## config.mk

```make
export PLATFORM = ihp-sg13g2
export DESIGN_NAME = cacheline_adapter
export DESIGN_NICKNAME = d
export VERILOG_FILES = /design/src/rtl/cacheline_adapter.sv
export SDC_FILE = /design/constraint.sdc
export NUM_CORES = 1
export LEC_CHECK = 0
export ABC_AREA = 1
export BUFFER_PORTS_ARGS = -buffer_cell sg13g2_buf_2
export CELL_PAD_IN_SITES_DETAIL_PLACEMENT = 0
export CELL_PAD_IN_SITES_GLOBAL_PLACEMENT = 1
export CORE_MARGIN = 20
export CORE_UTILIZATION = 35
export CTS_BUF_LIST = sg13g2_buf_8 sg13g2_buf_16
export CTS_CLUSTER_DIAMETER = 200
export DETAILED_ROUTE_END_ITERATION = 16
export PLACE_DENSITY = 0.7
export SKIP_CTS_REPAIR_TIMING = 1
export SLEW_MARGIN = 20
export SYNTH_ARGS = -nofsm -noshare
export SYNTH_HDL_FRONTEND = slang
export SYNTH_SLANG_ARGS = --single-unit
export TNS_END_PERCENT = 20
```

## constraint.sdc

```tcl
create_clock -name clk -period 2 [get_ports clk]
set_input_delay 0.3 -clock clk [delete_from_list [all_inputs] [get_ports clk]]
set_output_delay 0.3 -clock clk [all_outputs]
set_load 0.02 [all_outputs]
```

## src/rtl/cacheline_adapter.sv

```systemverilog
// cacheline_adapter
//   Sits between the pipelined cache and banked memory. A single 256-bit
//   line transfer on the dfp side becomes a 4-beat, 64-bit burst on the
//   bmem side. One line read (fill) or line write (writeback) is in flight
//   at a time; completion is a one-cycle dfp_resp pulse.
//
// Ports
//   clk          system clock, rising edge
//   rst          asynchronous reset, active low
//   dfp_addr     line address from cache (offset bits ignored)
//   dfp_read     fill request, held until dfp_resp
//   dfp_write    writeback request, held until dfp_resp
//   dfp_wdata    writeback line
//   dfp_rdata    filled line, valid with dfp_resp after a read, held after
//   dfp_resp     one-cycle completion pulse
//   bmem_addr    burst base address (line aligned)
//   bmem_read    burst read request
//   bmem_write   write beat valid
//   bmem_wdata   current write beat
//   bmem_ready   memory accepts read request / write beat
//   bmem_rdata   read beat
//   bmem_rvalid  read beat valid
module cacheline_adapter #(
  parameter int unsigned LINE_W = 256,
  parameter int unsigned BEAT_W = 64
) (
  input  logic              clk,
  input  logic              rst,
  input  logic [31:0]       dfp_addr,
  input  logic              dfp_read,
  input  logic              dfp_write,
  input  logic [LINE_W-1:0] dfp_wdata,
  output logic [LINE_W-1:0] dfp_rdata,
  output logic              dfp_resp,
  output logic [31:0]       bmem_addr,
  output logic              bmem_read,
  output logic              bmem_write,
  output logic [BEAT_W-1:0] bmem_wdata,
  input  logic              bmem_ready,
  input  logic [BEAT_W-1:0] bmem_rdata,
  input  logic              bmem_rvalid
);

  localparam int unsigned BEATS = LINE_W / BEAT_W;
  localparam int unsigned CNT_W = $clog2(BEATS);
  localparam int unsigned OFF_W = $clog2(LINE_W / 8);

  typedef enum logic [2:0] {
    IDLE,
    RD_REQ,
    RD_DATA,
    WR,
    RESP
  } state_t;

  state_t            state;
  state_t            state_nx;
  logic [CNT_W-1:0]  cnt;
  logic [31:0]       addr_q;
  logic [LINE_W-1:0] line_q;
  logic [LINE_W-1:0] rdata_q;
  logic [LINE_W-1:0] line_fill;
  logic              last_beat;
  logic              unused_addr_bits;

  always_comb begin
    unused_addr_bits = ^dfp_addr[OFF_W-1:0];
  end

  always_comb begin
    last_beat = (cnt == CNT_W'(BEATS - 1));
  end

  // Line buffer with the incoming read beat merged into its slot.
  always_comb begin
    line_fill = line_q;
    line_fill[cnt*BEAT_W +: BEAT_W] = bmem_rdata;
  end

  // State register
  always_ff @(posedge clk or negedge rst) begin
    if (!rst) begin
      state <= IDLE;
    end else begin
      state <= state_nx;
    end
  end

  // Next-state logic
  always_comb begin
    state_nx = state;
    case (state)
      IDLE: begin
        if (dfp_read) begin
          state_nx = RD_REQ;
        end else if (dfp_write) begin
          state_nx = WR;
        end
      end
      RD_REQ: begin
        if (bmem_ready) begin
          state_nx = RD_DATA;
        end
      end
      RD_DATA: begin
        if (bmem_rvalid && last_beat) begin
          state_nx = RESP;
        end
      end
      WR: begin
        if (bmem_ready && last_beat) begin
          state_nx = RESP;
        end
      end
      RESP:    state_nx = IDLE;
      default: state_nx = IDLE;
    endcase
  end

  // Datapath. line_q doubles as writeback source and fill assembly buffer;
  // the completed fill is copied into rdata_q so dfp_rdata never shows a
  // partially assembled line and survives later writebacks.
  always_ff @(posedge clk or negedge rst) begin
    if (!rst) begin
      cnt     <= '0;
      addr_q  <= '0;
      line_q  <= '0;
      rdata_q <= '0;
    end else begin
      case (state)
        IDLE: begin
          cnt <= '0;
          if (dfp_read) begin
            addr_q <= {dfp_addr[31:OFF_W], {OFF_W{1'b0}}};
          end else if (dfp_write) begin
            addr_q <= {dfp_addr[31:OFF_W], {OFF_W{1'b0}}};
            line_q <= dfp_wdata;
          end
        end
        RD_REQ: begin
          cnt <= '0;
        end
        RD_DATA: begin
          if (bmem_rvalid) begin
            line_q <= line_fill;
            cnt    <= cnt + CNT_W'(1);
            if (last_beat) begin
              rdata_q <= line_fill;
            end
          end
        end
        WR: begin
          if (bmem_ready) begin
            cnt <= cnt + CNT_W'(1);
          end
        end
        default: begin
        end
      endcase
    end
  end

  // Outputs
  always_comb begin
    dfp_rdata  = rdata_q;
    dfp_resp   = 1'b0;
    bmem_addr  = '0;
    bmem_read  = 1'b0;
    bmem_write = 1'b0;
    bmem_wdata = '0;
    case (state)
      RD_REQ: begin
        bmem_read = 1'b1;
        bmem_addr = addr_q;
      end
      WR: begin
        bmem_write = 1'b1;
        bmem_addr  = addr_q;
        bmem_wdata = line_q[cnt*BEAT_W +: BEAT_W];
      end
      RESP: begin
        dfp_resp = 1'b1;
      end
      default: begin
      end
    endcase
  end

endmodule

```

-- Word level (Yosys, flattened, before mapping)
Index checks and enable logic that the tools add are counted.
- bits in registers: 549
- latch bits: 0
- memory bits (writable): 0
- memory bits (read-only): 0
- input bits: 358
- output and inout port bits: 355
- logic and storage cells: 57
- memories kept: 0
- add/subtract/negate cells: 2
- multiply operators: 0
- divide/modulo/power cells: 0
- order comparisons: 0
- eq/ne operators: 13
- shift-type cells: 3
- multiplexer cells: 21
- bitwise gates (word level): 0
- reduce and logical (&&, ||, !) cells: 13
- operators with widths (kind ; count):
    256-bit two-way mux ; 3
    256-bit case mux with 2 select lines ; 1
    256-bit bitwise mux ; 1
    64-bit by 34-bit variable shift with 256-bit output, first input constant ; 1
    256-bit by 9-bit indexed part select with 64-bit output ; 1
    64-bit by 34-bit indexed part select with 256-bit output ; 1
    32-bit two-way mux ; 3
    64-bit two-way mux ; 1
    8-bit negation with 34-bit output ; 1
    3-bit two-way mux ; 5
    2-bit inequality test, second input constant ; 7
    3-bit case mux with 4 select lines ; 1
    4-bit AND reduction ; 2
    3-bit by 2-bit equality test with 1-bit output, second input constant ; 2
    2-bit case mux with 3 select lines ; 1
    3-bit AND reduction ; 2
    2-bit two-way mux ; 2
    2-bit nonzero test ; 2
    2-bit OR reduction ; 2
    3-bit by 1-bit equality test with 1-bit output, second input constant ; 1
    3-bit equality test, second input constant ; 1
    3-bit zero test ; 1
    1-bit two-way mux ; 3
    3-bit inequality test, second input constant ; 1
    5 further kinds ; 6

-- Longest topological paths before layout
Gate-level depths: netlist of run 1.
- depth after elaboration: 5
- depth in mapped cells: 12
- depth with buffers taken out: 8

-- Least setup slack after synthesis of run 1
Ideal clock, no wire load.
- path kind: register -> output
- start: register cnt[1]
- end: output bmem_wdata[13]
- arrival time: 0.903 ns
- slack: 0.797 ns
- cell stages (with the launch flop): 10
- cell sequence: dfrbpq_1 -> buf_4 -> inv_1 -> nand2_2 -> inv_1 -> buf_8 -> buf_4 -> buf_2 -> a22oi_1 -> a21oi_1
- longest elaborated chain between the ends: 2
- RTL lines (what ; line ; text):
    start, declared ; 58 ; logic [CNT_W-1:0] cnt;
    start signal, assigned ; 146 ; cnt <= cnt + CNT_W'(1);
    start signal, assigned ; 154 ; cnt <= cnt + CNT_W'(1);
    256-bit by 9-bit indexed part select with 64-bit output ; 179 ; bmem_wdata = line_q[cnt*BEAT_W +: BEAT_W];
    64-bit two-way mux ; 171 ; case (state)
    end, declared ; 38 ; output logic [BEAT_W-1:0] bmem_wdata,
Every way passes these cells.

-- Final worst setup path of run 1
- start: register cnt[0]
- end: output bmem_wdata[12]
Same word-level chain as after synthesis.

==> results of run 1 <==
==> registers in the layout, summed over array words and instances (netlist names) <==
register   count
cnt            2
dfp_rdata    256
addr_q        27
state          3
line_q       256
==> placed cells by master (no fill, tap or decap), drive strengths merged <==
cell type	n
nor2	11
nand2b	258
tielo	5
a21oi	64
o21ai	258
nor3	5
dfrbpq	544
inv	78
nor2b	30
nand2	1556
a22oi	128
nand3	515
mux2	27
buf	1443
==> worst paths after layout <==
kind	to	slack, ps	cells after the start
max	bmem_wdata[12]	180	8
min	addr_q[6]	150	2
max reg2reg	line_q[60]	290	10
min reg2reg	dfp_rdata[1]	280	2
max in group asynchronous	line_q[239]	980	4
min in group asynchronous	dfp_rdata[165]	450	2
==> logic make-up (layout without fill, tap and decap cells) <==
group,after synthesis,after routing,synth area share
and+or+nand+nor,2375,2375,0.345
DFF,544,544,0.479
other,1,5,0.000130
muxes,27,27,0.00881
buffers and inverters,390,1521,0.0898
AOI/OAI and AO/OA,450,450,0.0775
==> stage by stage <==
stage / power [mW] / hold WS [ps]
final: 53.2 / 152
after global routing: 56.1 / 59.6
after global placement: 42.4 / 277
after floorplan: 36.0 / 284
after CTS: 53.2 / 55.0
after detailed placement: 42.5 / 280
==> area by class of cell <==
cell class,count,area [sq um],share of cell area
timing repair buffer,1346,11900,0.176
inverter,78,448,0.00664
clock buffer,97,4400,0.0652
multi-input combinational,2852,24100,0.357
sequential,544,26700,0.395
tie,5,36.3,0.000538
==> power groups by stage <==
stage	combinational (mW)	sequential [mW]	clock [mW]
floorplan	11.9	24.1	0
global route	21.2	23.8	11.1
detailed placement	19.0	23.5	0
finish	19.1	23.5	10.6
global placement	18.9	23.5	0
CTS	19.1	23.4	10.7
==> routing by layer <==
layer	global-route usage	up-vias	routed length (um)
Metal1	-	15000	-
Metal2	0.250	13600	83300
Metal3	0.198	411	83500
Metal4	0.000413	2	3020
Metal5	0	-	18
==> cell usage after synthesis <==
| master | count |
|---|---|
| dfrbpq_1 | 544 |
| buf_8 | 29 |
| a22oi_1 | 128 |
| nor2_1 | 10 |
| nor2b_2 | 1 |
| buf_2 | 153 |
| a21oi_1 | 64 |
| o21ai_1 | 258 |
| buf_4 | 97 |
| nor2_2 | 1 |
| inv_2 | 3 |
| nor2b_1 | 29 |
| nor3_2 | 1 |
| mux2_1 | 27 |
| tielo | 1 |
| nand2_1 | 1432 |
| nor3_1 | 4 |
| buf_1 | 11 |
| nand3_1 | 515 |
| nand2b_1 | 258 |
| inv_1 | 74 |
| buf_16 | 22 |
| inv_4 | 1 |
| nand2_2 | 124 |
==> critical path, cell delays in order (launching register included) <==
cell and delay [ps]:
dfrbpq_2 220, nand2_2 140, inv_8 80, buf_8 110
buf_2 140, buf_2 140, a22oi_1 90, a21oi_1 100
buf_2 150
==> results.md, run 1 <==
* Slew @ Worst Pin at ~370 ps
* RSZ-0062 raised after global routing: true
* Placed insts at about 4800
* Synth area leader: dfrbpq_1
* First-iteration detailed-routing DRC count at 1511
* Final min period at roughly 1800 ps
* Total wire length at roughly 170000 um
* Final worst slack at 179 ps
* Antenna violations before repair at 0
* Yosys warns at 1
* Pwr/cell area at approximately 800 nW/um^2
* DP Area at about 63000 sq um
* Die height at 439 um
* Layout cell share with drive strength beyond 1 at 0.220
* Clock buffer depth at 3
* Clock sinks at 544
* Start point of the critical path: cnt[0]
* Setup TNS Final at 0 ps
* Crit path max fanout at 8
* Vias at ~29000
* Worst setup EP type: output port
* Sw Ratio at 0.328
* Die X at between 400 and 500 um
* Worst rel slew slack at 0.851
* Leak pwr at approximately 5900 nW
* Number of routed nets with antenna violations at 0
* Critical Path RT at about 1700 ps
* Top-area cell type share of the netlist area at 0.479
* Netlist cell types at 24
* N_taps at 0
* DRC at 0
* Area growth, synth to finish at 21.3%
* #FFs+latches synth at approximately 540
* FMAX at around 0.55 GHz
* Antenna diodes at 0
* Wire per inst at between 30 and 40 um
* Drt pass-1 iters at 5
* Hold WC Path Type: input pin to register
* Row cnt at about 100
* Die ar. at ~190000 sq um
* Gate power share at 0.359
* MaxCap Viol Count at 0
* Fin. max-slew vios at 0
* Final Cycle Share at 0.911
* Setup violations, final at 0
* Clock transition at path regs at around 30 ps
* Placer's final routability congestion estimate at between 0.5 and 0.6
* Worst Clk Skew at approximately 11 ps
* Worst vdd ir at roughly 44000 uV
* Syn avg cell area at roughly 15 sq um
* Design Area, Final at ~67000 sq um
* Failing checks: fanout limit
* Worst-skew pair later-pin latency at between 300 and 400 ps
* RR Startpoint: state[1]
* FILL cells at 9831
* WS Path Type: register to output port
* DP Wirelength at 139000 um
* Fin util at 0.431
* Reg power frac at 0.441
* Largest net degree at the start of global routing at 17
* Total Routing Usage GR at 0.111
* Worst min-delay path startpoint: dfp_addr[6]
* I/O Pins at 713
* CTS tree: done
* Via/cell ratio at 5.90
* Final cell count without fillers at 4922
* Port bufs at 702
* Number of global-route vias before repair at a little over 30000
* Power Internal at between 30 and 40 mW
* Power share of the clock group at 0.200
* Number of CTS-inserted buffers at 85
* Initial core utilization at 0.355
* Max-fanout violation count at 1
* Core area at between 150000 and 200000 sq um
* Place WS at 106 ps
* Synthesized cell area at 55600 sq um
* H-tree levels at 4
* Sequential fraction of the synthesis area at 0.479
* Largest cells by area after synthesis: dfrbpq_1 48%, nand2_1 19%, nand3_1 8.4%, nand2b_1 4.2%, o21ai_1 4.2%
* Post-Syn Instances at between 3000 and 4000
* Sw power at approximately 17 mW
* Worst EP arrival at approximately 1500 ps
* Status: complete, but fails checks
* CTS root buffer: buf_16
* Layout Nets at 5270
* Grt ovf at 0
* Startpoint types: register
* First-pass GRT wire length at 242000 um
* Hold Fails Final Rpt at 0
No activity file was read; power rests on OpenSTA's default activity.
==> run 2, diff against run 1 <==
CORE_UTILIZATION = 45   (was 35)
PLACE_DENSITY = 0.86   (was 0.7)
==> run 2 against run 1 <==
- largest cell class unchanged
- count of clock-buffer cells in the layout did not move
- design area fell by 0.54%
- sequential share of layout area rose by 0.21 points
- non-clock buffer count fell by 21
- clock power barely moved
- the flow still finishes with violations (fanout limit)
- combinational power about the same
- register-to-register slack got worse by 50 ps
- hold slack improved by 6.8 ps
- clock skew down 3.9 ps
==> results.md, run 2 (same netlist as run 1, synthesis figures left out) <==
* Status: complete, but fails checks
* Failing checks: fanout limit
* Die height at 392 um (-11%)
* Largest net degree at the start of global routing at 17 (unchanged)
* Power share of the clock group at 0.199 (about the same)
* Hold_ws at 159 ps (+6.80 ps)
* Total Routing Usage GR at 0.132 (+0.0205)
* Port bufs at 702 (unchanged)
* DP Wirelength at 132000 um (-5.6%)
* Setup violations, final at 0 (unchanged)
* Gate power share at 0.357 (-0.002)
* Worst Clk Skew at 7.34 ps (-3.90 ps)
* Die ar. at 153000 sq um (-20%)
* Number of global-route vias before repair at 30200 (-1.9%)
* Layout Nets at 5249 (-0.40%)
* DRC at 0 (unchanged)
* Startpoint types: register
* Most frequent cells in the layout: 1431 x nand2_1, 774 x buf_2, 542 x dfrbpq_1
* Drt pass-1 iters at 5 (unchanged)
* Routed wl Metal4 at 5970 um (+97%)
* Clock sinks at 544 (unchanged)
* Reg power frac at 0.444 (+0.003)
* Placer's final routability congestion estimate at 0.626 (+10%)
* Layout cell share with drive strength beyond 1 at 0.216 (-0.00395)
* Area growth, synth to finish at 20.7%
* Pwr/cell area at 788 nW/um^2 (-0.16%)
* Vias at 29600 (+2.1%)
* Total wire length at 161000 um (-4.9%)
* Max-fanout violation count at 1 (unchanged)
* Critical Path RT at 1700 ps (about the same)
* Hold WC Path Type: input pin to register
* CTS tree: done
* Row cnt at 92 (-12%)
* Worst rel slew slack at 0.835 (-0.0163)
* WS Path Type: register to output port
* RSZ-0062 raised after global routing: true
* Sw power at 17.3 mW (-1.2%)
* Number of routed nets with antenna violations at 0 (unchanged)
* Metal2 Wirelength at 78700 um (-5.6%)
* Leak pwr at 3860 nW (-35%)
* H-tree levels at 4 (unchanged)
* Place WS at 251 ps (+146 ps)
* Antenna violations before repair at 1 (+1)
* Grt ovf at 0 (unchanged)
* Crit path max fanout at 7 (-1)
* Worst EP arrival at 1570 ps (+50 ps)
* Worst-skew pair later-pin latency at 340 ps (about the same)
* CTS root buffer: buf_16
* N_taps at 0 (unchanged)
* Final cell count without fillers at 4901 (-0.43%)
* Most common cell after layout, fill and taps aside: nand2_1
* Metal3 routed wirelength at 76800 um (-8.1%)
* I/O Pins at 713 (unchanged)
* MaxCap Viol Count at 0 (unchanged)
* Final worst slack at 133 ps (-45.5 ps)
* Antenna diodes at 0 (unchanged)
* Placed insts at 4801 (-0.46%)
* Initial core utilization at 0.455 (+0.100)
* Die X at 392 um (-11%)
* Clock transition at path regs at 20 ps (about the same)
* Hold Fails Final Rpt at 0 (unchanged)
* Via/cell ratio at 6.05 (+2.5%)
* Top layer in use: Metal5
* Wire per inst at 33.0 um (-4.5%)
* Sw Ratio at 0.327 (-0.00151)
* Worst vdd ir at 29000 uV (-34%)
* Slew @ Worst Pin at 414 ps (+41.0 ps)
* FMAX at 0.536 GHz (-2.4%)
* Core area at 122000 sq um (-22%)
* Pwr Total at 52.9 mW (-0.69%)
* Final min period at 1870 ps (+45.5 ps)
* First-iteration detailed-routing DRC count at 1753 (+16%)
* Number of CTS-inserted buffers at 85 (unchanged)
* Final Cycle Share at 0.933 (+0.0228)
* Worst setup EP type: output port
* Clock buffer depth at 3 (unchanged)
* Fin. max-slew vios at 0 (unchanged)
* Power Internal at 35.6 mW (-0.46%)
* First-pass GRT wire length at 232000 um (-4.0%)
==> run 2: cell count changes in the layout (fill, tap and decap cells not counted) <==
cell and delta:
buf_4 -9, nand2_2 +1, buf_8 -7, buf_1 -1
nand2_1 -1, a21oi_1 +4, inv_2 -2, buf_2 -4
inv_4 +2, a21oi_2 -4, inv_8 -1, inv_1 +1
==> run 2: metrics by stage <==
| stage | utilization | TNS, ps | cell area (sq um) |
|---|---|---|---|
| 6_report | 0.549 | 0 | 67100 |
| 5_1_grt | 0.549 | -201 | 67100 |
| 4_1_cts | 0.548 | -4560 | 67000 |
| 3_5_place_dp | 0.512 | 0 | 62600 |
| 3_3_place_gp | 0.512 | 0 | 62500 |
| 2_1_floorplan | - | 0 | 55700 |
==> run 2: power groups by stage <==
stage               sequential [mW]  combinational (mW)  clock [mW]
finish                         23.5                18.9        10.5
global route                   23.8                20.7        10.9
CTS                            23.4                18.7        10.5
detailed placement             23.5                18.6           0
global placement               23.4                18.4           0
floorplan                      24.1                11.9           0
==> run 2: final timing paths <==
| path | startpoint | to | slack (ps) | cells after the start |
|---|---|---|---|---|
| worst max-delay path | state[2] | bmem_wdata[11] | 130 | 6 |
| worst min-delay path | dfp_addr[15] | addr_q[15] | 160 | 2 |
| worst max register to register | state[1] | dfp_rdata[97] | 240 | 11 |
| worst min register to register | dfp_rdata[216] | dfp_rdata[216] | 280 | 2 |
| max in group asynchronous | rst | dfp_rdata[79] | 630 | 6 |
| min in group asynchronous | rst | line_q[120] | 420 | 2 |
==> run 2: layout make-up <==
cell class,count,area (sq um)
fill,6956,55100
sequential,544,26700
multi-input combinational,2852,24000
timing repair buffer,1325,11500
clock buffer,97,4400
inverter,78,443
tie,5,36.3
==> run 2: metal layers <==
layer,up-vias,GRT usage
Metal1,15000,-
Metal2,13800,0.303
Metal3,808,0.228
Metal4,9,0.00251
Metal5,-,0
==> run 2: critical path, stage by stage, from the launching register on <==
cell and delay, ps:
dfrbpq_1 220, inv_1 120, nand3_1 120, buf_2 210, buf_1 190, a21oi_1 210, buf_2 160
==> run 3, diff against run 2 <==
ABC_AREA = 0   (was 1)
BUFFER_PORTS_ARGS = -buffer_cell sg13g2_buf_4   (was -buffer_cell sg13g2_buf_2)
PLACE_DENSITY = not set   (was 0.86)
PLACE_DENSITY_LB_ADDON = 0.1   (was not set)
==> run 3 against run 2 <==
- the flow still finishes with violations (fanout limit)
- non-clock buffer count increased by 113
- clock skew increased by 1.9 ps
- synthesized cell count decreased by 4.6%
- critical endpoint is now bmem_wdata[43]
- sequential power about the same
- total power increased by 4.6%
- clock power about the same
==> results.md, run 3 <==
* Leak pwr at 4300 nW (+12%)
* Final Cycle Share at 0.970 (+0.0364)
* Worst-skew pair later-pin latency at 340 ps (about the same)
* Number of CTS-inserted buffers at 85 (unchanged)
* Yosys warns at 1 (unchanged)
* Antenna violations before repair at 0 (-1)
* Drt pass-1 iters at 5 (unchanged)
* Most common cell in the netlist: dfrbpq_1
* Status: complete, but fails checks
* Max-fanout violation count at 1 (unchanged)
* Layout Nets at 4899 (-6.7%)
* Clock transition at path regs at 30 ps (about the same)
* Reg-to-reg slack, setup at 190 ps (-50 ps)
* Worst Clk Skew at 9.23 ps (+1.89 ps)
* Die height at 412 um (+5.1%)
* Most common cell after layout, fill and taps aside: buf_4
* CTS root buffer: buf_16
* FF/Latch Area at 26600 sq um (about the same)
* Critical Path RT at 1700 ps (about the same)
* Antenna diodes at 0 (unchanged)
* CTS tree: done
* Worst setup EP type: output port
* Row cnt at 97 (+5.4%)
* Clock buffer depth at 3 (unchanged)
* H-tree levels at 4 (unchanged)
* Final min period at 1940 ps (+72.7 ps)
* Fin. max-slew vios at 0 (unchanged)
* Slew @ Worst Pin at 682 ps (+268 ps)
* Fin util at 0.561 (+0.0117)
* Die X at 412 um (+5.1%)
* Initial core utilization at 0.457 (+0.00142)
* Netlist cell types at 34 (+42%)
* Startpoint types: register
* N_taps at 0 (unchanged)
* Synth area leader: dfrbpq_1
* DP Wirelength at 155000 um (+18%)
* Post-Syn Instances at 3611 (-4.6%)
* Hold Fails Final Rpt at 0 (unchanged)
* Largest net degree at the start of global routing at 17 (unchanged)
* Placer's final routability congestion estimate at 0.609 (-2.7%)
* RSZ-0062 raised after global routing: true
* Worst EP arrival at 1640 ps (+70 ps)
* First-pass GRT wire length at 275000 um (+18%)
* Most frequent cells in the layout: 719 x buf_4, 648 x buf_1, 544 x dfrbpq_1
* Total wire length at 192000 um (+19%)
* Setup TNS Final at 0 ps (unchanged)
* Syn avg cell area at 17.2 sq um (+17%)
* Number of global-route vias before repair at 32400 (+7.2%)
* Total Routing Usage GR at 0.142 (+0.0104)
* Via/cell ratio at 7.16 (+18%)
* DRC at 0 (unchanged)
* FILL cells at 7256 (+4.3%)
* Wire per inst at 42.1 um (+28%)
* Area growth, synth to finish at 22.9%
* Worst rel slew slack at 0.728 (-0.107)
* Synth cell count leaders: 544 x dfrbpq_1, 322 x a21oi_1, 303 x buf_1
* Setup violations, final at 0 (unchanged)
* Failing checks: fanout limit
* MaxCap Viol Count at 0 (unchanged)
* FMAX at 0.516 GHz (-3.7%)
* Hold WC Path Type: input pin to register
* Layout cell share with drive strength beyond 1 at 0.196 (-0.0203)
* Largest cells by area after synthesis: dfrbpq_1 43%, mux2_1 8.3%, a21oi_1 4.7%, and4_1 4.5%, nand3b_1 4.0%
* Multi-input combinational cell area at 27800 sq um (+16%)
* First-iteration detailed-routing DRC count at 2529 (+44%)
* I/O Pins at 713 (unchanged)
* Worst vdd ir at 12600 uV (-57%)
* #FFs+latches synth at 544 (unchanged)
* Die ar. at 169000 sq um (+10%)
* Vias at 32600 (+9.9%)
* Top_reg_cell synth: dfrbpq_1
* Port bufs at 702 (unchanged)
* Number of routed nets with antenna violations at 0 (unchanged)
* Synthesized cell area at 62100 sq um (+12%)
* Crit path max fanout at 8 (+1)
* Clock sinks at 544 (unchanged)
* Top-area cell type share of the netlist area at 0.429 (-0.0501)
* WS Path Type: register to output port
* Core area at 136000 sq um (+11%)
* Grt ovf at 0 (unchanged)
* Sequential fraction of the synthesis area at 0.429 (-0.0501)
* Pwr/cell area at 725 nW/um^2 (-8.0%)
-- run 3: cell types whose count changed in the layout (fill, tap and decap cells not counted), moves of 128 or more --
cell / previous run / this run
nand2_1: 1431 / 7
buf_2: 774 / 58
and4_1: 0 / 192
buf_4: 19 / 719
inv_1: 74 / 259
nor2b_1: 29 / 259
nand3_1: 515 / 3
nor4_1: 0 / 128
buf_1: 510 / 648
nand3b_1: 0 / 195
or4_1: 0 / 128
a21oi_1: 51 / 322
mux2_1: 27 / 284
nand2b_1: 258 / 6
-- run 3: kinds of logic after synthesis --
logic type | Yosys count | share of synthesized area
compound gates | 775 | 0.123
buf+inv | 860 | 0.123
flops | 544 | 0.429
mux | 348 | 0.122
other cells | 1 | 0.000117
simple gates | 1083 | 0.203
-- run 3: power breakdown --
part	internal (mW)	total [mW]	switching (mW)
combinational	10.3	21.1	10.8
sequential	20.9	23.6	2.69
clock	7.04	10.7	3.62
-- run 3: worst paths after layout --
check	from	end	depth (start not counted)
max	cnt[0]	bmem_wdata[43]	5
min	dfp_addr[6]	addr_q[6]	2
max reg2reg	state[1]	line_q[171]	9
min reg2reg	addr_q[6]	addr_q[6]	1
max in group asynchronous	rst	line_q[116]	4
min in group asynchronous	rst	dfp_rdata[64]	2
-- run 3: per-stage QoR --
step                      instances  instance area (sq um)  hold slack [ps]  total power [mW]  worst slack [ps]
after floorplan                3615                  62200              285              36.4               726
after global placement         4453                  71900              308              43.9               270
after detailed placement       4454                  71900              309              44.5              33.9
after CTS                      4551                  76300             58.2              55.2             -81.9
after global routing           4551                  76300             60.8              57.7             -94.9
final                          4551                  76300              150              55.3              60.7
-- run 3: worst max-delay path, cell delays in order (launching register included) --
cell and delay, ps:
dfrbpq_1 270, buf_1 250, buf_2 280, mux4_1 220
nor2b_1 130, buf_4 130
-- run 3: area by class of cell --
type | count | area share
sequential | 544 | 0.349
clock buffer | 97 | 0.0576
tie | 5 | 0.000475
multi-input combinational | 2206 | 0.365
inverter | 261 | 0.0187
timing repair buffer | 1438 | 0.209
-- run 3: metal layers --
metal,track usage,wire length [um],share of wire
Metal2,0.333,91300,0.48
Metal3,0.236,89600,0.47
Metal4,0.00806,10600,0.055
Metal5,0.000159,267,0.0014
